<file path="config.mk">
export PLATFORM = asap7
export DESIGN_NAME = axi_rd_arb_flat
export DESIGN_NICKNAME = d
export VERILOG_FILES = /design/src/rtl/axi_rd_arb_if.sv /design/src/rtl/axi_rd_arb.sv /design/src/flat_wrapper.sv
export SDC_FILE = /design/constraint.sdc
export NUM_CORES = 1
export LEC_CHECK = 0
export BUFFER_PORTS_ARGS = -buffer_cell BUFx4_ASAP7_75t_R
export CORE_AREA = 1 1 15.2 15.4
export CORNER = TC
export DETAILED_ROUTE_END_ITERATION = 7
export DIE_AREA = 0 0 16.2 16.4
export GPL_ROUTABILITY_DRIVEN = 0
export GPL_TIMING_DRIVEN = 1
export PLACE_DENSITY_LB_ADDON = 0.25
export SLEW_MARGIN = 30
export SYNTH_ARGS = -nofsm -noshare
export SYNTH_HDL_FRONTEND = slang
export SYNTH_SLANG_ARGS = --single-unit
</file>
<file path="constraint.sdc">
# times in ps, capacitances in fF
create_clock -name clk -period 279 [get_ports clk]
set_input_delay 41.85 -clock clk [delete_from_list [all_inputs] [get_ports clk]]
set_output_delay 41.85 -clock clk [all_outputs]
set_load 0.5 [all_outputs]
</file>
<file path="src/rtl/axi_rd_arb_if.sv">
// axi_rd_arb_if -- bundle of the AXI read-channel signals around axi_rd_arb.
//
// Master side (one slice per upstream master, master i at slice i):
//   m_ar_pld  {arid, araddr, arlen, arsize, arburst, aruser}
//   m_arvalid, m_arready
//   m_r_pld   {rid, rdata, rresp, ruser}
//   m_rlast, m_rvalid, m_rready
// Slave side (single downstream slave; id widened by IDX_W grant bits):
//   s_ar_pld, s_arvalid, s_arready
//   s_r_pld, s_rlast, s_rvalid, s_rready
//
// Modports:
//   slave  -- the arbiter: accepts requests from masters, drives the slave.
//   master -- the environment: drives master requests and slave responses.
interface axi_rd_arb_if #(
   parameter int NUM_MST = 4,
   parameter int ID_W    = 4,
   parameter int ADDR_W  = 32,
   parameter int DATA_W  = 32,
   parameter int USER_W  = 1
);
   localparam int IDX_W = (NUM_MST > 1) ? $clog2(NUM_MST) : 1;
   localparam int AR_W  = ID_W + ADDR_W + 8 + 3 + 2 + USER_W;
   localparam int R_W   = ID_W + DATA_W + 2 + USER_W;

   logic [NUM_MST*AR_W-1:0] m_ar_pld;
   logic [NUM_MST-1:0]      m_arvalid;
   logic [NUM_MST-1:0]      m_arready;
   logic [NUM_MST*R_W-1:0]  m_r_pld;
   logic [NUM_MST-1:0]      m_rlast;
   logic [NUM_MST-1:0]      m_rvalid;
   logic [NUM_MST-1:0]      m_rready;

   logic [AR_W+IDX_W-1:0]   s_ar_pld;
   logic                    s_arvalid;
   logic                    s_arready;
   logic [R_W+IDX_W-1:0]    s_r_pld;
   logic                    s_rlast;
   logic                    s_rvalid;
   logic                    s_rready;

   modport slave (
      input  m_ar_pld, m_arvalid, m_rready,
      output m_arready, m_r_pld, m_rlast, m_rvalid,
      output s_ar_pld, s_arvalid, s_rready,
      input  s_arready, s_r_pld, s_rlast, s_rvalid
   );

   modport master (
      output m_ar_pld, m_arvalid, m_rready,
      input  m_arready, m_r_pld, m_rlast, m_rvalid,
      input  s_ar_pld, s_arvalid, s_rready,
      output s_arready, s_r_pld, s_rlast, s_rvalid
   );
endinterface

</file>
<file path="src/rtl/axi_rd_arb.sv">
// axi_rd_arb -- round-robin arbiter letting NUM_MST AXI read masters share
// one slave, one transaction outstanding at a time.
//
// Ports:
//   clk    rising-edge clock
//   rst    asynchronous active-high reset
//   bus    axi_rd_arb_if.slave: per-master AR/R channels and the slave AR/R
//          channels (slave id = {grant, master id})
//   id_err sticky flag: slave returned an R beat whose id extension did not
//          match the current grant
//
// Build option: define AXI_RD_ARB_ID_CHECK_EN to enable the R-id check
// (mismatching beats are forwarded with rresp forced to SLVERR and id_err
// latches). Without it the id extension bits are ignored and id_err is 0.
module axi_rd_arb #(
   parameter int NUM_MST = 4,
   parameter int ID_W    = 4,
   parameter int ADDR_W  = 32,
   parameter int DATA_W  = 32,
   parameter int USER_W  = 1
) (
   input  logic             clk,
   input  logic             rst,
   axi_rd_arb_if.slave      bus,
   output logic             id_err
);
   localparam int IDX_W = (NUM_MST > 1) ? $clog2(NUM_MST) : 1;
   localparam int AR_W  = ID_W + ADDR_W + 8 + 3 + 2 + USER_W;
   localparam int R_W   = ID_W + DATA_W + 2 + USER_W;

   typedef enum logic [1:0] {
      S_IDLE,
      S_ADDR,
      S_DATA
   } state_t;

   state_t           state_q, state_d;
   logic [IDX_W-1:0] grant_q, grant_d;
   logic [IDX_W-1:0] rr_ptr_q, rr_ptr_d;
   logic             id_err_q, id_err_d;

   logic [IDX_W-1:0] arb_sel;
   logic             arb_found;
   logic [AR_W-1:0]  ar_sel;
   logic [R_W-1:0]   r_fwd;
   logic             id_mismatch;
   logic             ar_hs;
   logic             r_last_hs;

   // ------------------------------------------------------------------
   // Round-robin pick: first requester scanning cyclically from rr_ptr+1.
   // ------------------------------------------------------------------
   always_comb begin
      arb_sel   = '0;
      arb_found = 1'b0;
      for (int unsigned k = 1; k <= NUM_MST; k++) begin
         logic [IDX_W-1:0] idx;
         idx = IDX_W'((32'(rr_ptr_q) + k) % NUM_MST);
         if (!arb_found && bus.m_arvalid[idx]) begin
            arb_sel   = idx;
            arb_found = 1'b1;
         end
      end
   end

   // Payload of the granted master.
   always_comb begin
      ar_sel = '0;
      for (int unsigned i = 0; i < NUM_MST; i++) begin
         if (IDX_W'(i) == grant_q) ar_sel = bus.m_ar_pld[i*AR_W +: AR_W];
      end
   end

   // ------------------------------------------------------------------
   // Response id check.
   // ------------------------------------------------------------------
`ifdef AXI_RD_ARB_ID_CHECK_EN
   assign id_mismatch = (state_q == S_DATA) &&
                        (bus.s_r_pld[R_W +: IDX_W] != grant_q);
`else
   logic unused_rid_ext;
   assign unused_rid_ext = ^bus.s_r_pld[R_W +: IDX_W];
   assign id_mismatch    = 1'b0;
`endif

   assign ar_hs     = (state_q == S_ADDR) && bus.s_arready;
   assign r_last_hs = (state_q == S_DATA) && bus.s_rvalid &&
                      bus.s_rready && bus.s_rlast;

   // ------------------------------------------------------------------
   // State register.
   // ------------------------------------------------------------------
   always_ff @(posedge clk or posedge rst) begin
      if (rst) begin
         state_q  <= S_IDLE;
         grant_q  <= '0;
         rr_ptr_q <= IDX_W'(NUM_MST - 1);
         id_err_q <= 1'b0;
      end else begin
         state_q  <= state_d;
         grant_q  <= grant_d;
         rr_ptr_q <= rr_ptr_d;
         id_err_q <= id_err_d;
      end
   end

   // ------------------------------------------------------------------
   // Next-state logic.
   // ------------------------------------------------------------------
   always_comb begin
      state_d  = state_q;
      grant_d  = grant_q;
      rr_ptr_d = rr_ptr_q;
      id_err_d = id_err_q;
      case (state_q)
         S_IDLE: begin
            if (arb_found) begin
               state_d = S_ADDR;
               grant_d = arb_sel;
            end
         end
         // Grant is held even if the master withdraws arvalid here.
         S_ADDR: begin
            if (ar_hs) begin
               state_d  = S_DATA;
               rr_ptr_d = grant_q;
            end
         end
         S_DATA: begin
            if (r_last_hs) state_d = S_IDLE;
         end
         default: state_d = S_IDLE;
      endcase
`ifdef AXI_RD_ARB_ID_CHECK_EN
      if (id_mismatch && bus.s_rvalid && bus.s_rready) id_err_d = 1'b1;
`else
      id_err_d = 1'b0;
`endif
   end

   // ------------------------------------------------------------------
   // Outputs.
   // ------------------------------------------------------------------
   always_comb begin
      bus.s_arvalid = (state_q == S_ADDR);
      bus.s_ar_pld  = {grant_q, ar_sel};
      bus.s_rready  = 1'b0;
      bus.m_arready = '0;
      bus.m_rvalid  = '0;
      bus.m_rlast   = '0;
      for (int unsigned i = 0; i < NUM_MST; i++) begin
         if (IDX_W'(i) == grant_q) begin
            bus.m_arready[i] = (state_q == S_ADDR) && bus.s_arready;
            bus.m_rvalid[i]  = (state_q == S_DATA) && bus.s_rvalid;
            bus.m_rlast[i]   = (state_q == S_DATA) && bus.s_rlast;
            if (state_q == S_DATA) bus.s_rready = bus.m_rready[i];
         end
      end

      // R payload is broadcast to every master; only valid/last are steered.
      r_fwd = bus.s_r_pld[R_W-1:0];
      if (id_mismatch) r_fwd[USER_W +: 2] = 2'b10;
      bus.m_r_pld = {NUM_MST{r_fwd}};
   end

   assign id_err = id_err_q;
endmodule

</file>
<file path="src/flat_wrapper.sv">
// flat-port wrapper written by rule: the top's interface ports become plain ports
module axi_rd_arb_flat 
#(
   parameter int NUM_MST = 4,
   parameter int ID_W    = 4,
   parameter int ADDR_W  = 32,
   parameter int DATA_W  = 32,
   parameter int USER_W  = 1
)
  (clk, rst, id_err, bus_m_ar_pld, bus_m_arvalid, bus_m_rready, bus_m_arready, bus_m_r_pld, bus_m_rlast, bus_m_rvalid, bus_s_ar_pld, bus_s_arvalid, bus_s_rready, bus_s_arready, bus_s_r_pld, bus_s_rlast, bus_s_rvalid);
  axi_rd_arb_if #(.NUM_MST(NUM_MST), .ID_W(ID_W), .ADDR_W(ADDR_W), .DATA_W(DATA_W), .USER_W(USER_W)) bus_i ();
  input  logic clk;
  input  logic rst;
  output logic id_err;
  input wire logic [$bits(bus_i.m_ar_pld)-1:0] bus_m_ar_pld;
  input wire logic [$bits(bus_i.m_arvalid)-1:0] bus_m_arvalid;
  input wire logic [$bits(bus_i.m_rready)-1:0] bus_m_rready;
  output wire logic [$bits(bus_i.m_arready)-1:0] bus_m_arready;
  output wire logic [$bits(bus_i.m_r_pld)-1:0] bus_m_r_pld;
  output wire logic [$bits(bus_i.m_rlast)-1:0] bus_m_rlast;
  output wire logic [$bits(bus_i.m_rvalid)-1:0] bus_m_rvalid;
  output wire logic [$bits(bus_i.s_ar_pld)-1:0] bus_s_ar_pld;
  output wire logic [$bits(bus_i.s_arvalid)-1:0] bus_s_arvalid;
  output wire logic [$bits(bus_i.s_rready)-1:0] bus_s_rready;
  input wire logic [$bits(bus_i.s_arready)-1:0] bus_s_arready;
  input wire logic [$bits(bus_i.s_r_pld)-1:0] bus_s_r_pld;
  input wire logic [$bits(bus_i.s_rlast)-1:0] bus_s_rlast;
  input wire logic [$bits(bus_i.s_rvalid)-1:0] bus_s_rvalid;
  assign bus_i.m_ar_pld = bus_m_ar_pld;
  assign bus_i.m_arvalid = bus_m_arvalid;
  assign bus_i.m_rready = bus_m_rready;
  assign bus_m_arready = bus_i.m_arready;
  assign bus_m_r_pld = bus_i.m_r_pld;
  assign bus_m_rlast = bus_i.m_rlast;
  assign bus_m_rvalid = bus_i.m_rvalid;
  assign bus_s_ar_pld = bus_i.s_ar_pld;
  assign bus_s_arvalid = bus_i.s_arvalid;
  assign bus_s_rready = bus_i.s_rready;
  assign bus_i.s_arready = bus_s_arready;
  assign bus_i.s_r_pld = bus_s_r_pld;
  assign bus_i.s_rlast = bus_s_rlast;
  assign bus_i.s_rvalid = bus_s_rvalid;
  axi_rd_arb #(.NUM_MST(NUM_MST), .ID_W(ID_W), .ADDR_W(ADDR_W), .DATA_W(DATA_W), .USER_W(USER_W)) u_core (.clk(clk), .rst(rst), .bus(bus_i), .id_err(id_err));
endmodule
</file>
# Word level (Yosys, flattened, before mapping)
# Index checks and enable logic that the tools add are counted.
# totals
register_bits	6
in_bits	254
out_inout_bits	223
# classes
addsub	4
n_lt_le_gt_ge	4
eq_ne	8
muxes	44
reduce_logical	16
# op_table
op	count
$mux W50	4
$mux W1	28
$mux W2	7
$lt A2 B3 Y1 const B	4
$bmux W1 S2	4
$logic_and A1 B1 Y1	8
$ne A2 B1 Y1 const B	3
$pmux W2 S3	1
$add A2 B1 Y2 const B	2
$add A2 B2 Y2 const B	2
$eq A2 B2 Y1 const A	2
$logic_not A2 Y1	2
$reduce_and A2 Y1	2
$logic_not A1 Y1	3
$reduce_and A3 Y1	1
$eq A1 B2 Y1 const A	1
$eq A2 B1 Y1 const B	1
$eq A2 B2 Y1 const B	1

# Depth between registers and ports, before layout
# Gate-level depths: netlist (run 1).
# logic_depth
depth_word	15
depth_mapped	6

# Worst setup path before layout (run 1)
# Ideal clock, no wire load.
# synth_timing
kind	register to output
start	reg u_core.grant_q[1]
end	out bus_s_ar_pld[48]
t_arrival_ps	207.3
required_ps	237.2
path_slack_ps	29.9
path_stages_with_launch	7
n_path_buf	2
cell_sequence	DFFASRHQNx1 -> INVx2 -> BUFx3 -> BUFx3 -> AO21x1 -> OR2x2 -> OA21x2
# synth_via
elab_chain_cells	5
elab_cells_between_ends	8
# synth_rtl
element	line	rtl
from (decl)	axi_rd_arb.sv:38	logic [IDX_W-1:0] grant_q, grant_d;
from (signal assigned)	axi_rd_arb.sv:101	grant_q <= grant_d;
$logic_not A2 Y1	axi_rd_arb.sv:70	if (IDX_W'(i) == grant_q) ar_sel = bus.m_ar_pld[i*AR_W +: AR_W];
$mux W50 (3 in series)	axi_rd_arb.sv:70	
$mux W50 (*)	axi_rd_arb.sv:70	
to (decl)	flat_wrapper.sv:22	output wire logic [$bits(bus_i.s_ar_pld)-1:0] bus_s_ar_pld;
# Every way passes the cells marked *; elsewhere a longest branch is shown, timed or not.

# Worst setup path in the final report (run 1)
# layout_timing
start	reg u_core.grant_q[1]
end	out bus_s_ar_pld[38]
# Same word-level chain as after synthesis.

==> run_results.csv, run 1 <==
group,metric,value,unit
yosys,synth_cell_types,24,
clocking,clk_pin_slew,11,ps
drt,route.m3.wl,683,um
power,ir_worst_vdd,0.00364,V
drt,wl_m2,617,um
drt,drc,0,
power,p_int,1.04,mW
clocking,insertion_delay,45,ps
final_layout,synthToLayoutAreaGrowth,46.8,%
critical_path,slowest_delay,67,ps
power,p_switching,0.547,mW
timing,fin_crit,322,ps
global_routing,grt_max_degree,41,
timing,slew_viol_final,0,
timing,finalHoldViolations,0,
yosys,yosys_warnings,1,
critical_path,crit_path_end_kind,"output port",
run_status,status,"finished, violations left",
final_layout,drive_gt1_share,77.5,%
floorplanning,start_util,24.6,%
timing,setup_slack,-43.5,ps
clocking,cts-buffers-inserted,3,
drt,ant_nets,0,
floorplanning,coreArea,202,um^2
yosys,syn_avg_cell_area,0.0877,um^2
drt,wl_m4,217,um
critical_path,r2r_slack,38,ps
drt,routed_via_density,6.36,
yosys,synth_cells,567,
power,p_clk_share,1.7,%
yosys,syn_area,49.7,um^2
clocking,clockBufferDepth,2,
floorplanning,dieWidth,16.2,um
timing,fin_crit_sh,116,%
floorplanning,dieArea,266,um^2
yosys,synth-seq-cells,6,
timing,setup_viol,53,
clocking,postCtsHoldBufs,0,
drt,vias,5051,
critical_path,cp-start-kind,"flip-flop",
global_routing,grt_use_total,7.38,%
floorplanning,placementRows,53,
critical_path,crit_path_max_fanout,20,
drt,wl_per_cell,2.23,um
timing,relSlewSlack,78.5,%
placed_design,port-buffer-count,278,
power,p_seq_share,3.7,%
clocking,clock-root-buffer,"BUFx4",
timing,hold_slack,16.9,ps
drt,routed_wl,1770,um
timing,skew,0.954,ps
timing,rsz0062_at_grt,"true",
clocking,cts-htree-levels,1,
timing,fmax,3.10,GHz
critical_path,criticalPathCategory,"reg2out",
global_routing,grt_overflow_total,0,
placed_design,dp.final_hpwl,1400,um
power,comb_power_share,94.5,%
drt,drt-initial-drc-count,55,
critical_path,cp.arrival,281,ps
global_routing,grt_pass1_wl,2550,um
power,power.density,21700,nW/um^2
final_layout,antenna_cells,0,
critical_path,cp.required,237,ps
drt,drtPass1Iterations,2,
hold_path,hp-class,"in2async",
critical_path,crit_buf_inv,3,
global_routing,grt_pass1_vias,5090,
floorplanning,ioPinCount,477,
timing,setup_tns,-1989,ps
floorplanning,dieHeight,16.4,um
clocking,cts_tree,"done",
final_layout,final_core_utilization,36.1,%
power,cellLeakagePower,74.9,nW
run,drv_cap,0,
final_layout,nets,944,
critical_path,crit_family,"buffers and inverters",
run_status,violations,"setup timing",
timing,worst_pin_slew,68.9,ps
critical_path,path_cells,"BUFx6f, BUFx12f, AND2x2, AO21x1, OR2x2, OA21x2, BUFx4",
critical_path,slowest_stage,"DFFASRHQNx1",
power,swShare,34.6,%
yosys,yosysSeqAreaShare,4.57,%
placed_design,dpl_worst_slack,2.31,ps
clocking,cts_sinks,6,
-- what timing repair did --
item                       CTS  global route
setup endpoints to repair   63            59
cloned                       1             6
setup buffers                1             5
pin swaps                    0             6
resized for setup           14            45
-- worst paths after layout --
check | start | endpoint | cells past startpoint
worst max-delay path | u_core.grant_q[1]$_DFFE_PP0P_ | bus_s_ar_pld[38] | 7
worst min-delay path | rst | u_core.grant_q[0]$_DFFE_PP0P_ | 2
worst max register to register | u_core.grant_q[1]$_DFFE_PP0P_ | u_core.state_q[1]$_DFFE_PP0P_ | 7
worst min register to register | u_core.state_q[0]$_DFFE_PP0P_ | u_core.state_q[0]$_DFFE_PP0P_ | 2
max in group asynchronous | rst | u_core.rr_ptr_q[0]$_DFFE_PP1P_ | 2
min in group clk | bus_s_arready | u_core.state_q[0]$_DFFE_PP0P_ | 3
-- layout by cell type, fill, tap and decap left out, drive strengths merged, types with 6 or more instances in the layout --
cell type    n
BUF        309
AND2       106
AO21       101
OA21        55
OR2         51
AND3        12
INV         12
NAND2        9
OA211        6
DFFASRHQN    6
TIEHI        6
-- stage by stage --
stage | cell area (um^2) | total power [mW] | cells
after CTS | 70.3 | 1.48 | 784
after detailed placement | 69.1 | 1.41 | 779
final | 73.0 | 1.58 | 794
after floorplan | 50.0 | 0.988 | 572
after global routing | 73.0 | 1.65 | 794
after global placement | 69.1 | 1.41 | 779
-- cell families (layout without fill, tap and decap cells) --
kind of cell	count (synthesis)	in the layout	synth area share [%]
buf+inv	205	321	29.9
simple gates	187	187	33.3
compound gates	167	167	32.1
flops	6	6	4.57
other cells	2	7	0.176
-- layer usage --
layer  up-vias  track usage [%]
M1        1932                -
M2        2374             15.6
M3         376             12.6
M4         255             3.07
M5         110             4.37
M6           4             1.63
M7           -                0
-- cells in the mapped netlist, drive strengths merged --
| library cell | number | area, um^2 |
|---|---|---|
| NOR2 | 2 | 0.175 |
| OR4 | 1 | 0.102 |
| NAND3 | 1 | 0.160 |
| AO32 | 2 | 0.233 |
| TIEHI | 1 | 0.0437 |
| NAND2 | 9 | 0.787 |
| OR3 | 2 | 0.175 |
| AND4 | 2 | 0.204 |
| AO221 | 1 | 0.146 |
| OA31 | 2 | 0.437 |
| DFFASRHQN | 6 | 2.27 |
| TIELO | 1 | 0.0437 |
| NOR3 | 1 | 0.160 |
| INV | 12 | 0.554 |
| OR2 | 51 | 4.46 |
| OA21 | 55 | 5.61 |
| OA211 | 6 | 0.700 |
| AND3 | 12 | 1.05 |
| AO21 | 101 | 8.84 |
| AND2 | 106 | 9.27 |
| BUF | 193 | 14.3 |
-- power by group through the flow --
| stage | sequential [mW] | clock (mW) | combinational (mW) |
|---|---|---|---|
| final | 0.0593 | 0.0277 | 1.50 |
| after global routing | 0.0602 | 0.0295 | 1.56 |
| after CTS | 0.0572 | 0.0279 | 1.40 |
| after detailed placement | 0.0591 | 0 | 1.35 |
| after global placement | 0.0588 | 0 | 1.35 |
| after floorplan | 0.0604 | 0 | 0.928 |
-- state kept, by name, indices dropped and copies added (netlist names) --
name	cells
u_core.grant_q	2
u_core.rr_ptr_q	2
u_core.state_q	2
-- worst register-to-register path: stages (launching register included) --
cell	delay, ps
DFFASRHQNx1	65
BUFx6f	32
BUFx12f	24
BUFx6f	18
NAND2x1	7
OA211x2	40
OR3x1	29
AO21x1	20
-- final cells by class --
type                            instances  area, um^2
Sequential cell                         6        2.27
Multi-Input combinational cell        354        33.0
Inverter                               12       0.656
Timing Repair Buffer                  306        33.4
Tie cell                                7       0.306
Tap cell                              106        3.09
Fill cell                            1034         129
Clock buffer                            3       0.306
(Power assumes the default switching activity.)
==> inputs of run 2 (changes only) <==
--- a/config.mk
+++ b/config.mk
@@ -12,7 +12,7 @@
 export DIE_AREA = 0 0 16.2 16.4
 export GPL_ROUTABILITY_DRIVEN = 0
 export GPL_TIMING_DRIVEN = 1
-export PLACE_DENSITY_LB_ADDON = 0.25
+export PLACE_DENSITY = 0.7
 export SLEW_MARGIN = 30
 export SYNTH_ARGS = -nofsm -noshare
 export SYNTH_HDL_FRONTEND = slang
==> run 2 against run 1 <==
Compared with the run above:
- the flow still finishes with violations (setup timing)
- flip-flop and latch count unchanged
- register-to-register slack worse by 4 ps
- worst setup slack worse by 4.6 ps
- global-route usage down 0.23 points
- worst hold slack worse by 0.54 ps
- sequential power down 0.7%
- critical path type unchanged
- critical endpoint is now bus_s_ar_pld[39]
- combinational power up 17%
- clock power up 3%
==> run_results.csv, run 2 (synthesis results as in run 1) <==
group,metric,value,unit
floorplanning,ioPinCount,477,
power,finalPower,1.83,mW
critical_path,startpoint,"u_core.grant_q[1]$_DFFE_PP0P_",
drt,vias,5175,
timing,finalHoldViolations,0,
drt,drtPass1Iterations,2,
clocking,cts_tree,"done",
placed_design,dp.final_hpwl,1330,um
floorplanning,dieArea,266,um^2
floorplanning,placementRows,53,
critical_path,slowest_delay,67,ps
critical_path,cp.arrival,285,ps
power,ir_worst_vdd,0.00486,V
drt,wl_per_cell,2.23,um
timing,setup_slack,-48.1,ps
timing,hold_slack,16.4,ps
drt,drt-initial-drc-count,66,
final_layout,final_core_utilization,38.6,%
power,swShare,33.3,%
critical_path,r2r_start,"u_core.grant_q[1]$_DFFE_PP0P_",
power,comb_power_share,95.2,%
critical_path,crit_family,"buffers and inverters",
final_layout,synthToLayoutAreaGrowth,57.2,%
final_layout,reg_top3,"u_core.grant_q (2), u_core.rr_ptr_q (2), u_core.state_q (2)",
clocking,cts-buffers-inserted,3,
critical_path,rr_worst_depth,7,
critical_path,crit_path_max_fanout,5,
clocking,cts-htree-levels,1,
critical_path,crit_top_cell,"BUFx6f",
floorplanning,dieHeight,16.4,um
critical_path,crit_buf_inv,4,
clocking,clockBufferDepth,2,
final_layout,antenna_cells,0,
drt,ant_nets,0,
timing,fin_crit_sh,117,%
final_layout,drive_gt1_share,77.6,%
hold_path,hp-class,"in2async",
floorplanning,coreArea,202,um^2
timing,slew_viol_final,0,
timing,setup_tns,-2221,ps
critical_path,reg2reg_to,"u_core.state_q[1]$_DFFE_PP0P_",
floorplanning,start_util,24.6,%
run,drv_cap,0,
drt,routed_via_density,6.44,
clocking,insertion_delay,45,ps
run_status,status,"finished, violations left",
placed_design,dpl_worst_slack,-3.16,ps
critical_path,slowest_stage,"DFFASRHQNx1",
clocking,clk_pin_slew,11,ps
power,p_int,1.22,mW
drt,routed_wl,1790,um
final_layout,layout_common_cells,"BUFx4, AO21x1, AND2x2",
power,p_switching,0.610,mW
critical_path,path_cells,"BUFx6f, BUFx12f, BUFx16f, AND2x4, AO21x1, OR2x2, OA21x2, BUFx6f",
global_routing,grt_pass1_wl,2470,um
timing,fin_crit,327,ps
drt,drc,0,
timing,setup_viol,62,
timing,rsz0062_at_grt,"true",
power,p_clk_share,1.6,%
timing,worst_pin_slew,94.1,ps
global_routing,grt_pass1_vias,4855,
floorplanning,dieWidth,16.2,um
power,p_seq_share,3.2,%
critical_path,endpoint,"bus_s_ar_pld[39]",
final_layout,final_common_cell,"BUFx4",
global_routing,grt_use_total,7.15,%
critical_path,cp-start-kind,"flip-flop",
critical_path,crit_path_end_kind,"output port",
run_status,violations,"setup timing",
timing,skew,1.02,ps
clocking,clock-root-buffer,"BUFx4",
timing,relSlewSlack,70.6,%
power,cellLeakagePower,83.9,nW
clocking,cts_sinks,6,
final_layout,nets,953,
critical_path,cp.required,237,ps
critical_path,crit_cells,8,
global_routing,grt_max_degree,61,
timing,fmax,3.06,GHz
critical_path,r2r_slack,34,ps
placed_design,port-buffer-count,278,
final_layout,fillers,1009,
global_routing,grt_overflow_total,0,
critical_path,criticalPathCategory,"reg2out",
power,power.density,23500,nW/um^2
-- run 2: cell types whose count changed in the layout (fill, tap and decap cells not counted), moves of 6 or more --
| cell | change |
|---|---|
| BUFx6f | +35 |
| AND2x2 | -16 |
| BUFx4 | -37 |
| BUFx12f | +7 |
| AND2x4 | +16 |
| BUFx4f | +6 |
-- run 2: cell type report --
type                            count  area (um^2)  area share [%]
Inverter                           12        0.627           0.802
Clock buffer                        3        0.306           0.392
Tie cell                            7        0.306           0.392
Sequential cell                     6         2.27            2.91
Tap cell                          106         3.09            3.95
Multi-Input combinational cell    354         33.8            43.2
Timing Repair Buffer              315         37.8            48.3
-- run 2: repair_timing --
item                                    in CTS  in global routing
setup buffers                                3                  3
gates cloned                                 3                  8
hold buffers                                 0                  0
endpoints found under the setup margin      63                 64
resized for setup                           39                118
pin swaps                                    1                 18
-- run 2: how the worst min path moves through the flow --
stage	start	endpoint
2_1_floorplan	rst	u_core.grant_q[0]$_DFFE_PP0P_
3_3_place_gp	rst	u_core.grant_q[0]$_DFFE_PP0P_
3_5_place_dp	rst	u_core.grant_q[0]$_DFFE_PP0P_
4_1_cts	rst	u_core.grant_q[0]$_DFFE_PP0P_
5_1_grt	rst	u_core.grant_q[0]$_DFFE_PP0P_
6_report	rst	u_core.grant_q[0]$_DFFE_PP0P_
-- run 2: power by group through the flow --
stage | Clock, mW | Sequential, mW | Combinational (mW)
floorplan | 0 | 0.0604 | 0.928
global placement | 0 | 0.0585 | 1.39
detailed placement | 0 | 0.0582 | 1.39
CTS | 0.0285 | 0.0588 | 1.51
global route | 0.0296 | 0.0595 | 1.81
finish | 0.0285 | 0.0589 | 1.75
-- run 2: stage by stage --
stage          cell area [um^2]  std cells
4_1_cts                    73.1        793
6_report                   78.2        803
5_1_grt                    78.2        803
3_3_place_gp               70.0        784
2_1_floorplan              50.0        572
3_5_place_dp               70.0        784
-- run 2: per-layer routing --
metal / wire length, um / part of all wire (%) / track usage [%] / vias up
M1: - / - / - / 1950
M2: 631 / 35 / 15.3 / 2473
M3: 705 / 39 / 12.5 / 385
M4: 215 / 12 / 2.82 / 266
M5: 187 / 10 / 3.51 / 101
M6: 51 / 2.8 / 2.11 / 0
M7: 0 / 0 / 0 / -
-- run 2: worst register-to-register path, stage delays in order (launching register included) --
cell	delay [ps]
DFFASRHQNx1	65
BUFx6f	32
BUFx12f	23
BUFx12f	23
NAND2x1	8
OA211x2	38
OR3x1	31
AO21x1	20
